`src/rtl/gates_pkg.sv`:
```
// rtl/gates_pkg.sv - shared constants for the basic-gates library
package gates_pkg;

    localparam int   GATES_DEFAULT_WIDTH = 1;
    // Registers clear to all-zero; out_valid=0 marks the contents as meaningless.
    localparam logic GATES_RESET_BIT     = 1'b0;

endpackage : gates_pkg

```
`src/rtl/gate_reg.sv`:
```
// rtl/gate_reg.sv - WIDTH-bit register with async active-low clear and load enable
module gate_reg
    import gates_pkg::*;
#(
    parameter int WIDTH = GATES_DEFAULT_WIDTH
) (
    input  logic             clk,
    input  logic             rst_n,
    input  logic             en,
    input  logic [WIDTH-1:0] d,
    output logic [WIDTH-1:0] q
);

    always_ff @(posedge clk or negedge rst_n) begin
        if (!rst_n) begin
            q <= {WIDTH{GATES_RESET_BIT}};
        end else if (en) begin
            q <= d;
        end
    end

endmodule : gate_reg

```
`src/rtl/and_nand_nor_unit.sv`:
```
// rtl/and_nand_nor_unit.sv - bitwise AND/NAND/NOR with combinational and registered outputs
module and_nand_nor_unit
    import gates_pkg::*;
#(
    parameter int WIDTH = GATES_DEFAULT_WIDTH
) (
    input  logic             clk,
    input  logic             rst_n,
    input  logic             in_valid,
    input  logic [WIDTH-1:0] a,
    input  logic [WIDTH-1:0] b,
    output logic [WIDTH-1:0] and_y,
    output logic [WIDTH-1:0] nand_y,
    output logic [WIDTH-1:0] nor_y,
    output logic [WIDTH-1:0] and_q,
    output logic [WIDTH-1:0] nand_q,
    output logic [WIDTH-1:0] nor_q,
    output logic             out_valid
);

    assign and_y  = a & b;
    assign nand_y = ~(a & b);
    assign nor_y  = ~(a | b);

    gate_reg #(.WIDTH(WIDTH)) u_and_reg (
        .clk   (clk),
        .rst_n (rst_n),
        .en    (in_valid),
        .d     (and_y),
        .q     (and_q)
    );

    gate_reg #(.WIDTH(WIDTH)) u_nand_reg (
        .clk   (clk),
        .rst_n (rst_n),
        .en    (in_valid),
        .d     (nand_y),
        .q     (nand_q)
    );

    gate_reg #(.WIDTH(WIDTH)) u_nor_reg (
        .clk   (clk),
        .rst_n (rst_n),
        .en    (in_valid),
        .d     (nor_y),
        .q     (nor_q)
    );

    // out_valid follows in_valid every cycle, so the results hold while it drops.
    gate_reg #(.WIDTH(1)) u_valid_reg (
        .clk   (clk),
        .rst_n (rst_n),
        .en    (1'b1),
        .d     (in_valid),
        .q     (out_valid)
    );

endmodule : and_nand_nor_unit

```
`config.mk`:
```
export PLATFORM = ihp-sg13g2
export DESIGN_NAME = and_nand_nor_unit
export DESIGN_NICKNAME = d
export VERILOG_FILES = /design/src/rtl/gates_pkg.sv /design/src/rtl/gate_reg.sv /design/src/rtl/and_nand_nor_unit.sv
export SDC_FILE = /design/constraint.sdc
export NUM_CORES = 1
export LEC_CHECK = 0
export BUFFER_PORTS_ARGS = -buffer_cell sg13g2_buf_2
export CAP_MARGIN = 10
export CORE_AREA = 20 20 83 86
export DETAILED_ROUTE_END_ITERATION = 7
export DIE_AREA = 0 0 103 106
export HOLD_SLACK_MARGIN = 0.02
export PLACE_DENSITY = 0.3
export SYNTH_ARGS = -nofsm -noshare
export SYNTH_HDL_FRONTEND = slang
export SYNTH_HIERARCHICAL = 1
export SYNTH_SLANG_ARGS = --single-unit
```
`constraint.sdc`:
```
create_clock -name clk -period 0.8 [get_ports clk]
set_clock_uncertainty 0.15 [all_clocks]
set_input_delay 0.16 -clock clk [delete_from_list [all_inputs] [get_ports clk]]
set_output_delay 0.16 -clock clk [all_outputs]
set_load 0.01 [all_outputs]
```
==> run metrics <==
status=complete, no violations; #FFs+latches synth=4; global route total overflow=0; diodes inserted=0; Syn Nets=17; Fmax=around 1400 MHz; dpl cells=23; post-layout util=a little under an eighth; Final Cycle Share=between 90 and 100%; sequential area share after synthesis=65.45%; Final Max Slew Viols=0; Filler cells=around 290; die area=roughly 11000 um^2; worst-path fanout max=3; wire per inst=~33 um; CP Launch Type=input pin; WP data arrival=roughly 0.42 ns; most frequent cells in the layout=14 x buf_2, 4 x mux2_1, 4 x dfrbpq_1; Metal3 Track Usage GR=roughly 3.1%; # DRC=0; vias per cell=about 5.2; DRT iter0 DRCs=26; Setup CP Type=in -> out; H-tree depth=1; Metal2 Use GR=1.563%; Routed Antenna Nets=0; post-route cell area=426.4 um^2; layout cell share with drive strength beyond 1=53.85%; Peak VDD IR=4.128 mV; leakage power=~0.21 uW; IO Port Bufs=11; Mean Syn Cell Area=24.95 um^2; Syn. warnings=7; DR vias=~140; Area Growth Syn to Fin=42.42%; clk buf depth=2; largest net degree at the start of global routing=5; DPL Wire Length=~750 um; CTS resizes=0; final hold viol count=0; Final setup viols=0; first-pass GRT wire length=approximately 1200 um; hold crit path type=in -> async; final worst hold slack=just over 0.07 ns; Tot GR Track Use=1.233%; max-fanout violation count=0; Max-Cap Viols=0; RSZ-0062 raised after global routing=no; Area after DPL=399.2 um^2; Post-Syn Area=roughly 300 um^2; # rows=16; GR Metal4 Demand/Resource=0%; I/O pin cnt=12; GP Congestion=between 0.5 and 0.6; CTS sink count=4; Die Wd=approximately 100 um; WL final=850 um; CTS buffer count=3; Slew headroom=between 90% and 100%; Die Ht=106 um; crit end category=output pin; Tapcells=0; Post-CTS Hold Buffers=0; Fin Setup TNS=0 ns; Post-CTS Setup Inserts=0; CTS tree=done; post-route insts no fill=26; antenna violations before repair=0; commonest non-fill, non-tap cell in the layout=buf_2; Worst-path clk slew=~0.03 ns; Mapped Cells=12; P per Cell Area=between 1000 and 1500 nW/um^2; Initial Util=7.933%; min cycle time layout=roughly 0.73 ns; Yosys cell types=6; grt peak-use layer=Metal3; core area=about 3800 um^2; Root Buffer=buf_2; Worst-Skew Late Latency=0.13 ns; R2R cell count=1; vias in the first global route=161; fin nets=33; drt pass-1 iters=2; WP data required=~0.49 ns; Least-Margin Pin Slew=approximately 0.086 ns
[through the flow]
stage	setup WS [ns]	power, uW
floorplan	0.1504	315.1
global placement	0.04976	350.9
detailed placement	0.04796	351.7
CTS	0.04780	477.9
global route	0.02635	492.4
finish	0.06888	471.9
[power breakdown]
group          switching, uW  internal (uW)
clock network           51.6           73.1
registers               5.88            287
logic                   24.2           30.1
total                   81.7            390
[critical path, stage by stage]
cell,delay [ns]
buf_2,0.06
nor2_1,0.09
buf_2,0.11
[path summary, 6_finish.rpt]
kind | startpoint | end | slack, ns
setup / recovery | a | nor_y | 0.07
hold / removal | rst_n | u_nor_reg/q | 0.07
setup reg to reg | u_and_reg/q | u_and_reg/q | 0.24
hold reg to reg | u_nor_reg/q | u_nor_reg/q | 0.17
max in group asynchronous | rst_n | u_valid_reg/q | 0.40
min in group clk | in_valid | u_nor_reg/q | 0.11
[area by class of cell]
class                           instances  area [um^2]  area share, %
Clock buffer                            3        27.22          6.383
Multi-Input combinational cell          7        96.16          22.55
Sequential cell                         4        196.0          45.96
Tie cell                                1        7.258          1.702
Timing Repair Buffer                   11        99.79          23.40
[state kept, by name (all words and copies together) (netlist names)]
register	count
u_valid_reg/q	1
u_nand_reg/q	1
u_nor_reg/q	1
u_and_reg/q	1
[cells in the mapped netlist]
| library cell | number | area [um^2] |
|---|---|---|
| dfrbpq_1 | 4 | 196.0 |
| mux2_1 | 4 | 72.58 |
| and2_1 | 1 | 9.072 |
| nand2_1 | 1 | 7.258 |
| nor2_1 | 1 | 7.258 |
| tiehi | 1 | 7.258 |
[cell families after synthesis]
logic type and synth area share (%):
AND/OR/NAND/NOR 7.879, other 2.424, multiplexers 24.24, flip-flops 65.45
[routing by layer]
metal | vias to the layer above | routed length (um)
Metal1 | 71 | -
Metal2 | 65 | 218
Metal3 | 0 | 631
Metal4 | 0 | 0
Metal5 | - | 0
Power figures use the tool's default switching activity.
